<file path="src/rtl/act_unit_arbiter.sv">
// Round-robin burst arbiter sharing one registered activation unit among NUM_REQ lanes,
// with id/last tagging and a credit-protected response FIFO. Optional counters: ACT_ARB_PERF_EN.
module act_unit_arbiter #(
    parameter int NUM_REQ     = 4,
    parameter int DATA_WIDTH  = 8,
    parameter int RSP_DEPTH   = 4,
    parameter int ACT_LATENCY = 1,
    localparam int ID_W       = $clog2(NUM_REQ)
) (
    input  logic                          clk,
    input  logic                          rst,
    input  logic [NUM_REQ-1:0]            req_valid,
    output logic [NUM_REQ-1:0]            req_ready,
    input  logic [NUM_REQ*DATA_WIDTH-1:0] req_data,
    input  logic [NUM_REQ*3-1:0]          req_act_type,
    input  logic [NUM_REQ-1:0]            req_last,
    output logic [2:0]                    act_type,
    output logic                          act_valid_in,
    output logic [DATA_WIDTH-1:0]         act_data_in,
    input  logic [DATA_WIDTH-1:0]         act_data_out,
    input  logic                          act_valid_out,
    output logic                          rsp_valid,
    input  logic                          rsp_ready,
    output logic [DATA_WIDTH-1:0]         rsp_data,
    output logic [ID_W-1:0]               rsp_id,
    output logic                          rsp_last,
    output logic                          busy
`ifdef ACT_ARB_PERF_EN
    ,
    output logic [31:0]                   perf_beats,
    output logic [31:0]                   perf_stall
`endif
);
    localparam int CNT_W = $clog2(RSP_DEPTH + 1);
    localparam int PTR_W = $clog2(RSP_DEPTH);
    localparam int TAG_W = ID_W + 2;
    localparam int ENT_W = DATA_WIDTH + ID_W + 1;

    localparam logic [0:0] ST_IDLE   = 1'b0;
    localparam logic [0:0] ST_LOCKED = 1'b1;

    logic [0:0]            state_q, state_d;
    logic [ID_W-1:0]       grant_q, grant_d;
    logic [ID_W-1:0]       rr_ptr_q, rr_ptr_d;
    logic [TAG_W-1:0]      tag_q [ACT_LATENCY];
    logic [TAG_W-1:0]      tag_d [ACT_LATENCY];
    logic [ENT_W-1:0]      mem_q [RSP_DEPTH];
    logic [PTR_W-1:0]      wr_ptr_q, wr_ptr_d, rd_ptr_q, rd_ptr_d;
    logic [CNT_W-1:0]      count_q, count_d, inflight_q, inflight_d;
    logic [DATA_WIDTH-1:0] data_hold_q, data_hold_d;
    logic [2:0]            type_hold_q, type_hold_d;

    logic [CNT_W:0]        occupancy;
    logic                  credit_ok, fire, push, pop, found;
    logic [ID_W-1:0]       pick, cand;
    logic [DATA_WIDTH-1:0] g_data;
    logic [2:0]            g_type;
    logic [ENT_W-1:0]      head;

    always_comb begin
        g_data = '0;
        g_type = '0;
        for (int i = 0; i < NUM_REQ; i++) begin
            if (ID_W'(i) == grant_q) begin
                g_data = req_data[i*DATA_WIDTH +: DATA_WIDTH];
                g_type = req_act_type[i*3 +: 3];
            end
        end

        // Credit counts FIFO entries plus beats still inside the unit, which cannot stall.
        occupancy = {1'b0, count_q} + {1'b0, inflight_q};
        credit_ok = occupancy < (CNT_W + 1)'(RSP_DEPTH);
        fire      = (state_q == ST_LOCKED) && req_valid[grant_q] && credit_ok;
        req_ready = '0;
        if (state_q == ST_LOCKED && credit_ok) req_ready[grant_q] = 1'b1;

        data_hold_d  = fire ? g_data : data_hold_q;
        type_hold_d  = fire ? g_type : type_hold_q;
        act_valid_in = fire;
        act_data_in  = data_hold_d;
        act_type     = type_hold_d;

        state_d  = state_q;
        grant_d  = grant_q;
        rr_ptr_d = rr_ptr_q;
        found    = 1'b0;
        pick     = '0;
        cand     = '0;
        if (state_q == ST_IDLE) begin
            for (int i = 0; i < NUM_REQ; i++) begin
                cand = ID_W'((int'(rr_ptr_q) + i) % NUM_REQ);
                if (!found && req_valid[cand]) begin
                    found = 1'b1;
                    pick  = cand;
                end
            end
            if (found) begin
                state_d = ST_LOCKED;
                grant_d = pick;
            end
        end else if (fire && req_last[grant_q]) begin
            state_d  = ST_IDLE;
            rr_ptr_d = (grant_q == ID_W'(NUM_REQ - 1)) ? '0 : grant_q + ID_W'(1);
        end

        tag_d[0] = {fire, grant_q, req_last[grant_q]};
        for (int k = 1; k < ACT_LATENCY; k++) tag_d[k] = tag_q[k-1];

        // Only tagged results are captured, so unit outputs left over from before reset are dropped.
        push      = act_valid_out && tag_q[ACT_LATENCY-1][TAG_W-1];
        rsp_valid = count_q != '0;
        pop       = rsp_valid && rsp_ready;
        head      = mem_q[rd_ptr_q];
        rsp_data  = rsp_valid ? head[ENT_W-1 -: DATA_WIDTH] : '0;
        rsp_id    = rsp_valid ? head[ID_W:1] : '0;
        rsp_last  = rsp_valid && head[0];

        wr_ptr_d = push ? wr_ptr_q + PTR_W'(1) : wr_ptr_q;
        rd_ptr_d = pop  ? rd_ptr_q + PTR_W'(1) : rd_ptr_q;
        case ({push, pop})
            2'b10:   count_d = count_q + CNT_W'(1);
            2'b01:   count_d = count_q - CNT_W'(1);
            default: count_d = count_q;
        endcase
        case ({fire, push})
            2'b10:   inflight_d = inflight_q + CNT_W'(1);
            2'b01:   inflight_d = inflight_q - CNT_W'(1);
            default: inflight_d = inflight_q;
        endcase

        busy = (state_q == ST_LOCKED) || (inflight_q != '0) || rsp_valid;
    end

    always_ff @(posedge clk) begin
        if (rst) begin
            state_q     <= ST_IDLE;
            grant_q     <= '0;
            rr_ptr_q    <= '0;
            wr_ptr_q    <= '0;
            rd_ptr_q    <= '0;
            count_q     <= '0;
            inflight_q  <= '0;
            data_hold_q <= '0;
            type_hold_q <= '0;
            for (int k = 0; k < ACT_LATENCY; k++) tag_q[k] <= '0;
        end else begin
            state_q     <= state_d;
            grant_q     <= grant_d;
            rr_ptr_q    <= rr_ptr_d;
            wr_ptr_q    <= wr_ptr_d;
            rd_ptr_q    <= rd_ptr_d;
            count_q     <= count_d;
            inflight_q  <= inflight_d;
            data_hold_q <= data_hold_d;
            type_hold_q <= type_hold_d;
            for (int k = 0; k < ACT_LATENCY; k++) tag_q[k] <= tag_d[k];
        end
    end

    always_ff @(posedge clk) begin
        if (push) mem_q[wr_ptr_q] <= {act_data_out, tag_q[ACT_LATENCY-1][ID_W:0]};
    end

    always @(posedge clk) begin
        if (!rst) assert (!(push && count_q == CNT_W'(RSP_DEPTH)));
    end

`ifdef ACT_ARB_PERF_EN
    logic [31:0] perf_beats_q, perf_beats_d, perf_stall_q, perf_stall_d;
    logic        stall;

    always_comb begin
        stall        = (state_q == ST_LOCKED) && req_valid[grant_q] && !credit_ok;
        perf_beats_d = (fire && perf_beats_q != '1) ? perf_beats_q + 32'd1 : perf_beats_q;
        perf_stall_d = (stall && perf_stall_q != '1) ? perf_stall_q + 32'd1 : perf_stall_q;
        perf_beats   = perf_beats_q;
        perf_stall   = perf_stall_q;
    end

    always_ff @(posedge clk) begin
        if (rst) begin
            perf_beats_q <= '0;
            perf_stall_q <= '0;
        end else begin
            perf_beats_q <= perf_beats_d;
            perf_stall_q <= perf_stall_d;
        end
    end
`endif
endmodule

</file>
<file path="config.mk">
export PLATFORM = ihp-sg13g2
export DESIGN_NAME = act_unit_arbiter
export DESIGN_NICKNAME = d
export VERILOG_FILES = /design/src/rtl/act_unit_arbiter.sv
export SDC_FILE = /design/constraint.sdc
export NUM_CORES = 1
export LEC_CHECK = 0
export ABC_AREA = 1
export BUFFER_PORTS_ARGS = -buffer_cell sg13g2_buf_2
export CAP_MARGIN = 20
export CORE_ASPECT_RATIO = 0.9
export CORE_MARGIN = 18
export CORE_UTILIZATION = 55
export CTS_BUF_LIST = sg13g2_buf_8
export DETAILED_ROUTE_END_ITERATION = 6
export PLACE_DENSITY = 0.81
export REMOVE_ABC_BUFFERS = 1
export SLEW_MARGIN = 10
export SYNTH_ARGS = -nofsm -noshare
export SYNTH_HDL_FRONTEND = slang
export SYNTH_SLANG_ARGS = --single-unit
</file>
<file path="constraint.sdc">
create_clock -name clk -period 1.8 [get_ports clk]
set_input_delay 0.27 -clock clk [delete_from_list [all_inputs] [get_ports clk]]
set_output_delay 0.27 -clock clk [all_outputs]
set_load 0.01 [all_outputs]
</file>
==> results of run 1 <==
## power by group through the flow
stage	sequential, W	combinational (W)	clock, W
6_report	0.00297	0.00194	0.00113
5_1_grt	0.00300	0.00217	0.00123
4_1_cts	0.00297	0.00193	0.00116
3_5_place_dp	0.00299	0.00192	0
3_3_place_gp	0.00298	0.00187	0
2_1_floorplan	0.00295	0.00121	0
## Yosys cell counts, types with 7 or more instances
master     n
nand2_1   85
dfrbpq_1  76
o21ai_1   64
inv_1     55
nor2_1    54
a21oi_1   43
nand2b_1  38
a22oi_1   23
nand3_1   22
buf_1     13
nand2_2   11
nor3_1     7
## state kept, by name (all words and copies together), names as in the netlist, named ones only
| name | flops |
|---|---|
| mem_q | 44 |
| data_hold_q | 8 |
| tag_q | 4 |
| count_q | 3 |
| inflight_q | 3 |
| type_hold_q | 3 |
| grant_q | 2 |
| rd_ptr_q | 2 |
| rr_ptr_q | 2 |
| wr_ptr_q | 2 |
| state_q | 1 |
## worst paths after layout
check | startpoint | endpoint | slack (ns) | cells past startpoint
setup / recovery | grant_q[0] | act_data_in[6] | 0.20 | 8
hold reg to reg | mem_q[2][8] | mem_q[2][8] | 0.29 | 2
hold / removal | rst | rr_ptr_q[1] | 0.20 | 2
setup reg to reg | grant_q[1] | inflight_q[0] | 0.58 | 10
## kinds of logic after synthesis
group,Yosys count,synth area share
AO/OA/AOI/OAI,131,0.165
XOR/XNOR,2,0.00388
buffers and inverters,85,0.0824
flip-flops,76,0.497
other,1,0.000970
AND/OR/NAND/NOR,230,0.250
## worst max-delay path, delay by kind of cell, from the launching register on
family / cells / cell delay (ns)
AOI/OAI and AO/OA: 2 / 0.19
buffers and inverters: 4 / 0.40
DFF: 1 / 0.27
and+or+nand+nor: 2 / 0.25
## repair_timing
item,4_1_cts,5_1_grt
hold buffers,0,0
resized for setup,0,1
setup endpoints to repair,0,1
## layout by cell type (no fill, tap or decap), types with 4 or more instances in the layout
cell      Yosys  layout
buf_8         3      17
nor2_1       54      54
nor2b_1       4       4
buf_2         6      94
dfrbpq_1     76      76
a22oi_1      23      23
o21ai_1      64      64
nand2_1      85      85
nand2_2      11      11
a21oi_1      43      43
tiehi         1      76
nand2b_1     38      38
inv_1        55      59
nand3_1      22      22
nor2_2        5       5
buf_1        13      30
nor3_1        7       7
## cell type report
type	instances	area [um2]
Clock buffer	17	401
Multi-Input combinational cell	363	3140
Sequential cell	76	3720
Inverter	58	325
Fill cell	660	4190
Timing Repair Buffer	124	1070
Tie cell	76	552
Clock inverter	4	21.8
## metal layers
metal / vias up / GRT usage / part of all wire
Metal1: 2070 / - / -
Metal2: 1713 / 0.210 / 0.51
Metal3: 61 / 0.142 / 0.47
Metal4: 6 / 0 / 0.016
Metal5: - / 0 / 0.00090
## through the flow
| stage | setup WS [ns] | util | total power, W |
|---|---|---|---|
| floorplan | 0.601 | - | 0.00416 |
| global placement | 0.425 | 0.656 | 0.00485 |
| detailed placement | 0.399 | 0.656 | 0.00491 |
| CTS | 0.176 | 0.688 | 0.00606 |
| global route | 0.0231 | 0.688 | 0.00639 |
| finish | 0.196 | 0.688 | 0.00604 |
==> impl_metrics.env, run 1 <==
export IMPL_status="complete, but fails checks"
export IMPL_violations="fanout limit"
export IMPL_worstMarginPinSlew_ns=0.246
export IMPL_leakage_nw=313
export IMPL_synthFlopType="dfrbpq_1"
export IMPL_groute_usage_overall=0.0859
export IMPL_finalNonFillerCells=718
export IMPL_worstPathRequired_ns=1.53
export IMPL_die_h_um=147
export IMPL_grt_pass1_wl_mm=23.5
export IMPL_taps=0
export IMPL_synth_distinct_cells=25
export IMPL_cts_sinks=76
export IMPL_drc=0
export IMPL_coreArea_um2=13400
export IMPL_cp_end_kind="output pin"
export IMPL_synth_area_top_cells="dfrbpq_1, nand2_1, o21ai_1, nor2_1, a21oi_1"
export IMPL_io_pins=93
export IMPL_initial_core_util=0.558
export IMPL_drt_wl_total_mm=14.4
export IMPL_crit_arrival_ns=1.33
export IMPL_overflow=0
export IMPL_worst_path_largest_cell_delay_ns=0.27
export IMPL_slew_headroom=0.902
export IMPL_mappedNetlistArea_um2=7490
export IMPL_vias_per_cell=5.36
export IMPL_hold_viol=0
export IMPL_hpwlAfterDp_mm=11.4
export IMPL_p_sw_w=0.00175
export IMPL_seq_area_frac_synth=0.497
export IMPL_start_kind="register"
export IMPL_final_max_slew_violation_count=0
export IMPL_crit_chain="inv_4 > nor2_1 > buf_1 > a22oi_1 > nand2_1 > o21ai_1 > inv_1 > buf_2"
export IMPL_p_comb_frac=0.321
export IMPL_antenna_left=0
export IMPL_ys_ff_latch=76
export IMPL_port_buffer_count=92
export IMPL_switching_share=0.290
export IMPL_drv_fanout=1
export IMPL_antenna_cells=0
export IMPL_rows=29
export IMPL_power_internal_w=0.00429
export IMPL_post_cts_setup_buffers=0
export IMPL_place_congestion=0.624
export IMPL_clockRootBuffer="buf_8"
export IMPL_fin_nets=780
export IMPL_synth_top_area_share=0.497
export IMPL_finalCriticalPeriod_ns=1.60
export IMPL_hp_class="in -> reg"
export IMPL_yosysWarnings=1
export IMPL_cp_slowest_cell="dfrbpq_1"
export IMPL_clkLatencyLatePin_ns=0.22
export IMPL_drtIter0Drc=229
export IMPL_holdWs_ns=0.205
export IMPL_cts_tree="done"
export IMPL_period_share=0.891
export IMPL_p_clk_frac=0.188
export IMPL_synthesis_area_per_instance_um2=14.3
export IMPL_fin_skew_ns=0.00547
export IMPL_finalInstanceArea_um2=9230
export IMPL_htreeDepth=4
export IMPL_ir_drop_mv=10.7
export IMPL_crit_type="reg -> out"
export IMPL_final_setup_tns_ns=0
export IMPL_p_seq_frac=0.492
export IMPL_max_freq_mhz=624
export IMPL_grt_pass1_vias=3913
export IMPL_dieArea_um2=23300
export IMPL_place_area_um2=8810
export IMPL_powerDensity_nw_per_um2=654
export IMPL_path_clk_slew_ns=0.03
export IMPL_wl_metal2_mm=7.40
export IMPL_die_w_um=159
export IMPL_area_growth_pct=23.3
export IMPL_cts_made_buffers=17
export IMPL_cts_max_path_buffers=2
export IMPL_placed_cells=697
export IMPL_cap_violations=0
export IMPL_rsz0062_at_grt="no"
export IMPL_synthCells=525
export IMPL_grt_max_degree=17
export IMPL_vias=3850
export IMPL_drive_gt1_frac=0.185
export IMPL_wl_per_cell_um=20.1
export IMPL_route_metal4_wl_um=232
export IMPL_setup_viol=0
export IMPL_wl_metal3_mm=6.76
export IMPL_cp_max_fo=8
export IMPL_first_pass_iters=6
export IMPL_synth_top_area_cell="dfrbpq_1"
export IMPL_antenna_found_initial=0
No activity file was read; power rests on OpenSTA's default activity.
==> run 2, diff against run 1 <==
==> constraint.sdc (replaced) <==
create_clock -name clk -period 1.8 [get_ports clk]
set_input_delay 0.27 -clock clk [delete_from_list [all_inputs] [get_ports clk]]
set_output_delay 0.27 -clock clk [all_outputs]
set_load 0.05 [all_outputs]
==> impl_metrics.env, run 2 (synthesized netlist as in run 1, its figures left out) <==
export IMPL_vias_per_cell=5.34
export IMPL_hpwlAfterDp_mm=11.6
export IMPL_top_register="mem_q"
export IMPL_rsz0062_at_grt="no"
export IMPL_place_congestion=0.613
export IMPL_drtIter0Drc=247
export IMPL_htreeDepth=4
export IMPL_final_setup_tns_ns=0
export IMPL_violations="fanout limit"
export IMPL_coreArea_um2=13400
export IMPL_r2r_cells=5
export IMPL_rows=29
export IMPL_drt_wl_total_mm=14.6
export IMPL_final_setup_worst_slack_ns=0.187
export IMPL_port_buffer_count=92
export IMPL_worstMarginPinSlew_ns=0.280
export IMPL_hold_viol=0
export IMPL_die_h_um=147
export IMPL_status="complete, but fails checks"
export IMPL_area_growth_pct=23.4
export IMPL_drv_fanout=1
export IMPL_cts_sinks=76
export IMPL_antenna_found_initial=0
export IMPL_drc=0
export IMPL_num_fill_cells=688
export IMPL_initial_core_util=0.558
export IMPL_max_freq_mhz=620
export IMPL_leakage_nw=308
export IMPL_path_clk_slew_ns=0.03
export IMPL_slew_headroom=0.888
export IMPL_wl_per_cell_um=20.3
export IMPL_period_share=0.896
export IMPL_start_kind="register"
export IMPL_ff_latch_area_um2=3730
export IMPL_multi_input_area_um2=3140
export IMPL_clockRootBuffer="buf_8"
export IMPL_final_max_slew_violation_count=0
export IMPL_fin_nets=780
export IMPL_pre_cts_ws_ns=0.290
export IMPL_grt_pass1_vias=3970
export IMPL_cap_violations=0
export IMPL_final_cell_mix="buf_2, nand2_1, tiehi, dfrbpq_1, o21ai_1"
export IMPL_antenna_left=0
export IMPL_grt_pass1_wl_mm=23.8
export IMPL_post_cts_setup_buffers=0
export IMPL_hp_class="in -> reg"
export IMPL_cp_end_kind="output pin"
export IMPL_die_w_um=159
export IMPL_antenna_cells=0
export IMPL_clkLatencyLatePin_ns=0.23
export IMPL_powerDensity_nw_per_um2=717
export IMPL_groute_usage_overall=0.0874
export IMPL_crit_type="reg -> out"
export IMPL_fin_skew_ns=0.00643
export IMPL_first_pass_iters=4
export IMPL_drive_gt1_frac=0.189
export IMPL_finalCriticalPeriod_ns=1.61
export IMPL_ir_drop_mv=7.53
export IMPL_taps=0
export IMPL_cts_tree="done"
export IMPL_cts_made_buffers=17
export IMPL_cts_max_path_buffers=2
export IMPL_largest_reg_flops=44
export IMPL_dieArea_um2=23300
export IMPL_setup_viol=0
export IMPL_overflow=0
export IMPL_crit_arrival_ns=1.34
export IMPL_io_pins=93
export IMPL_cp_max_fo=8
export IMPL_vias=3835
export IMPL_hold_depth=2
export IMPL_grt_max_degree=17
export IMPL_worstPathRequired_ns=1.53
export IMPL_reg_largest_list="mem_q: 44 flops, data_hold_q: 8 flops, tag_q: 4 flops"
export IMPL_mostFrequentLayoutCell="buf_2"
-- run 2: cell count changes in the layout (fill, tap and decap cells not counted) --
cell      change
dfrbpq_1      -2
buf_1         -1
dfrbpq_2      +2
buf_2         +1
-- run 2: area by class of cell --
class	count	area share
flip-flops and latches	76	0.403
multi-input cells	363	0.340
clock buffers	17	0.0434
clock inverters	4	0.00236
tie cells	76	0.0597
inverters	58	0.0352
repair buffers	124	0.116
-- run 2: per-stage QoR --
| step | hold WS [ns] | instance area (um2) | power (W) | util | cells |
|---|---|---|---|---|---|
| final | 0.205 | 9240 | 0.00663 | 0.688 | 718 |
| after global placement | 0.274 | 8810 | 0.00541 | 0.656 | 697 |
| after detailed placement | 0.280 | 8810 | 0.00550 | 0.656 | 697 |
| after CTS | 0.198 | 9230 | 0.00664 | 0.688 | 718 |
| after global routing | 0.194 | 9240 | 0.00699 | 0.688 | 718 |
| after floorplan | 0.266 | 7740 | 0.00472 | - | 573 |
-- run 2: worst paths after layout --
kind,slack [ns],endpoint,start
setup / recovery,0.19,act_data_in[4],state_q
hold reg to reg,0.29,mem_q[1][8],mem_q[1][8]
hold / removal,0.21,rr_ptr_q[1],rst
setup reg to reg,0.61,mem_q[0][8],tag_q[0][3]
-- run 2: repair_timing --
| item | CTS | global route |
|---|---|---|
| endpoints found under the setup margin | 0 | 9 |
| hold buffers | 0 | 0 |
| gates resized for setup | 0 | 5 |
-- run 2: where the power goes --
part	switching, W	internal, W
registers	0.000157	0.00282
logic	0.00172	0.000793
clock network	0.000439	0.000693
total	0.00232	0.00431
-- run 2: routing by layer --
metal   vias to the layer above  routed length, um  track usage
Metal2                     1689               7360        0.217
Metal3                       74               6790        0.141
Metal4                        0                407      0.00158
Metal5                        -                  0            0
Metal1                     2072                  -            -
-- run 2: critical path, stage by stage (launching register included) --
cell      delay (ns)
dfrbpq_1        0.24
nand2_2         0.08
nor3_1          0.14
nand2_2         0.15
buf_2           0.15
o21ai_1         0.15
inv_1           0.05
buf_2           0.14
==> run 3, diff against run 2 <==
--- a/config.mk
+++ b/config.mk
@@ -5,15 +5,14 @@
 export SDC_FILE = /design/constraint.sdc
 export NUM_CORES = 1
 export LEC_CHECK = 0
-export ABC_AREA = 1
-export BUFFER_PORTS_ARGS = -buffer_cell sg13g2_buf_2
+export BUFFER_PORTS_ARGS = -buffer_cell sg13g2_buf_4
 export CAP_MARGIN = 20
 export CORE_ASPECT_RATIO = 0.9
 export CORE_MARGIN = 18
 export CORE_UTILIZATION = 55
 export CTS_BUF_LIST = sg13g2_buf_8
 export DETAILED_ROUTE_END_ITERATION = 6
-export PLACE_DENSITY = 0.81
+export PLACE_DENSITY = 0.82
 export REMOVE_ABC_BUFFERS = 1
 export SLEW_MARGIN = 10
 export SYNTH_ARGS = -nofsm -noshare
==> impl_metrics.env, run 3 <==
export IMPL_status="complete, but fails checks"
export IMPL_violations="fanout limit"
export IMPL_p_comb_frac=0.148
export IMPL_place_congestion=0.599
export IMPL_synth_area_top_cells="dfrbpq_1, mux2_1, mux4_1, nor2_1, nor2b_1"
export IMPL_fin_nets=547
export IMPL_rows=28
export IMPL_mostFrequentLayoutCell="buf_4"
export IMPL_cts_max_path_buffers=2
export IMPL_port_buffer_count=92
export IMPL_final_cell_mix="buf_4, tiehi, dfrbpq_1, mux2_1, mux4_1"
export IMPL_wl_metal2_mm=6.59
export IMPL_top_register="mem_q"
export IMPL_drt_wl_total_mm=12.9
export IMPL_clockRootBuffer="buf_8"
export IMPL_ir_drop_mv=4.56
export IMPL_grt_pass1_wl_mm=20.7
export IMPL_worstMarginPinSlew_ns=0.310
export IMPL_leakage_nw=277
export IMPL_ctsHoldBuffers=0
export IMPL_first_pass_iters=4
export IMPL_crit_arrival_ns=1.41
export IMPL_antenna_cells=0
export IMPL_synthFlopType="dfrbpq_1"
export IMPL_start_kind="register"
export IMPL_dieArea_um2=22300
export IMPL_groute_usage_overall=0.0852
export IMPL_synth_distinct_cells=30
export IMPL_synthCells=295
export IMPL_period_share=0.933
export IMPL_yosysWarnings=1
export IMPL_switching_share=0.177
export IMPL_antenna_left=0
export IMPL_cts_sinks=76
export IMPL_reg_largest_list="mem_q: 44 flops, data_hold_q: 8 flops, tag_q: 4 flops"
export IMPL_grt_pass1_vias=2947
export IMPL_hold_viol=0
export IMPL_cp_end_kind="output pin"
export IMPL_p_seq_frac=0.590
export IMPL_max_freq_mhz=595
export IMPL_hp_start="rst"
export IMPL_final_setup_tns_ns=0
export IMPL_synthesis_area_per_instance_um2=23.9
export IMPL_overflow=0
export IMPL_initial_core_util=0.559
export IMPL_die_h_um=143
export IMPL_drv_fanout=1
export IMPL_power_internal_w=0.00352
export IMPL_r2r_slack_ns=0.39
export IMPL_startpoint="grant_q[1]"
export IMPL_die_w_um=155
export IMPL_fin_skew_ns=0.00618
export IMPL_wl_metal3_mm=5.96
export IMPL_p_clk_frac=0.261
export IMPL_taps=0
export IMPL_hpwlAfterDp_mm=10.3
export IMPL_antenna_found_initial=0
export IMPL_powerDensity_nw_per_um2=460
export IMPL_worstPathRequired_ns=1.53
export IMPL_rsz0062_at_grt="no"
export IMPL_path_clk_slew_ns=0.03
export IMPL_drc=0
export IMPL_final_max_slew_violation_count=0
export IMPL_seq_area_frac_synth=0.528
export IMPL_r2r_start="grant_q[1]"
export IMPL_synth_top_area_share=0.528
export IMPL_synth_top_area_cell="dfrbpq_1"
export IMPL_cts_made_buffers=17
export IMPL_hp_class="in -> reg"
export IMPL_route_metal4_wl_um=391
export IMPL_drtIter0Drc=106
export IMPL_grt_max_degree=17
export IMPL_area_growth_pct=31.8
export IMPL_vias=2691
export IMPL_cap_violations=0
export IMPL_crit_chain="mux4_1 > nand3_1 > buf_1 > mux2_1 > buf_4"
export IMPL_coreArea_um2=12600
export IMPL_mappedNetlistArea_um2=7050
export IMPL_vias_per_cell=5.55
export IMPL_synth_most_common_cell="dfrbpq_1"
export IMPL_slew_headroom=0.877
export IMPL_wl_per_cell_um=26.7
export IMPL_cts_tree="done"
export IMPL_cp_max_fo=7
export IMPL_clkLatencyLatePin_ns=0.22
export IMPL_drive_gt1_frac=0.237
export IMPL_worst_path_largest_cell_delay_ns=0.29
export IMPL_largest_reg_flops=44
export IMPL_p_sw_w=0.000759
export IMPL_htreeDepth=4
export IMPL_synthTopCellsByCount="dfrbpq_1, mux2_1, mux4_1"
export IMPL_crit_type="reg -> out"
export IMPL_fin_util=0.737
export IMPL_ys_ff_latch=76
export IMPL_io_pins=93
export IMPL_setup_viol=0
export IMPL_finalCriticalPeriod_ns=1.68
export IMPL_cp_slowest_cell="mux4_1"
==> run 3: cell count changes in the layout (fill, tap and decap cells not counted), moves of 15 or more <==
cell      before  now
inv_1         59   11
buf_2         95    2
o21ai_1       64    3
mux4_1         0   24
buf_4          0   93
nand2b_1      38    3
a22oi_1       23    1
nor2_1        54   19
nand2_1       85    6
nand3_1       22    7
mux2_1         0   61
a21oi_1       43    7
==> run 3: final timing paths <==
| path | depth (start not counted) | endpoint |
|---|---|---|
| worst max-delay path | 5 | act_data_in[4] |
| worst min-delay path | 2 | grant_q[1] |
| worst max register to register | 6 | inflight_q[2] |
| worst min register to register | 1 | mem_q[2][0] |
==> run 3: through the flow <==
step                total power (W)  cell area [um2]  setup WS, ns  hold slack (ns)  instances
floorplan                   0.00294             7350        -0.200            0.299        351
global placement            0.00316             8860         0.299            0.308        464
detailed placement          0.00317             8860         0.241            0.310        464
CTS                         0.00430             9290        0.0215            0.191        485
global route                0.00443             9290        0.0413            0.191        485
finish                      0.00428             9290         0.120            0.198        485
==> run 3: logic make-up (layout without fill, tap and decap cells) <==
family,count (synthesis),count (layout),share of synthesized area
AOI/OAI and AO/OA,14,14,0.0198
xor gates and xnor gates,8,8,0.0165
buffers and inverters,26,141,0.0399
DFF,76,76,0.528
muxes,85,85,0.287
other,1,76,0.00103
and+or+nand+nor,85,85,0.108
==> run 3: routing by layer <==
layer | global-route usage | part of all wire | vias up
Metal5 | 0 | 0 | -
Metal4 | 0.00318 | 0.030 | 0
Metal3 | 0.134 | 0.46 | 50
Metal2 | 0.214 | 0.51 | 1184
Metal1 | - | - | 1457
==> run 3: area by class of cell <==
type	count	area [um2]
clock inverter	4	21.8
fill	527	3310
tie	76	552
timing repair buffer	113	1520
clock buffer	17	401
multi-input combinational	192	3040
inverter	7	38.1
sequential	76	3720
==> run 3: worst max-delay path: cells and delay by family (launching register included) <==
| kind | cells | cell delay (ns) |
|---|---|---|
| DFF | 1 | 0.27 |
| buffers and inverters | 2 | 0.33 |
| and+or+nand+nor | 1 | 0.08 |
| muxes | 2 | 0.52 |
==> run 3: repair_timing <==
item,in CTS,in global routing
setup buffers,0,0
setup endpoints to repair,1,11
resized for setup,1,1
==> run 3: power by group through the flow <==
stage / combinational, W / clock (W) / sequential, W
after floorplan: 0.000409 / 0 / 0.00254
after global placement: 0.000619 / 0 / 0.00254
after detailed placement: 0.000631 / 0 / 0.00254
after CTS: 0.000636 / 0.00114 / 0.00252
after global routing: 0.000678 / 0.00121 / 0.00254
final: 0.000635 / 0.00112 / 0.00252
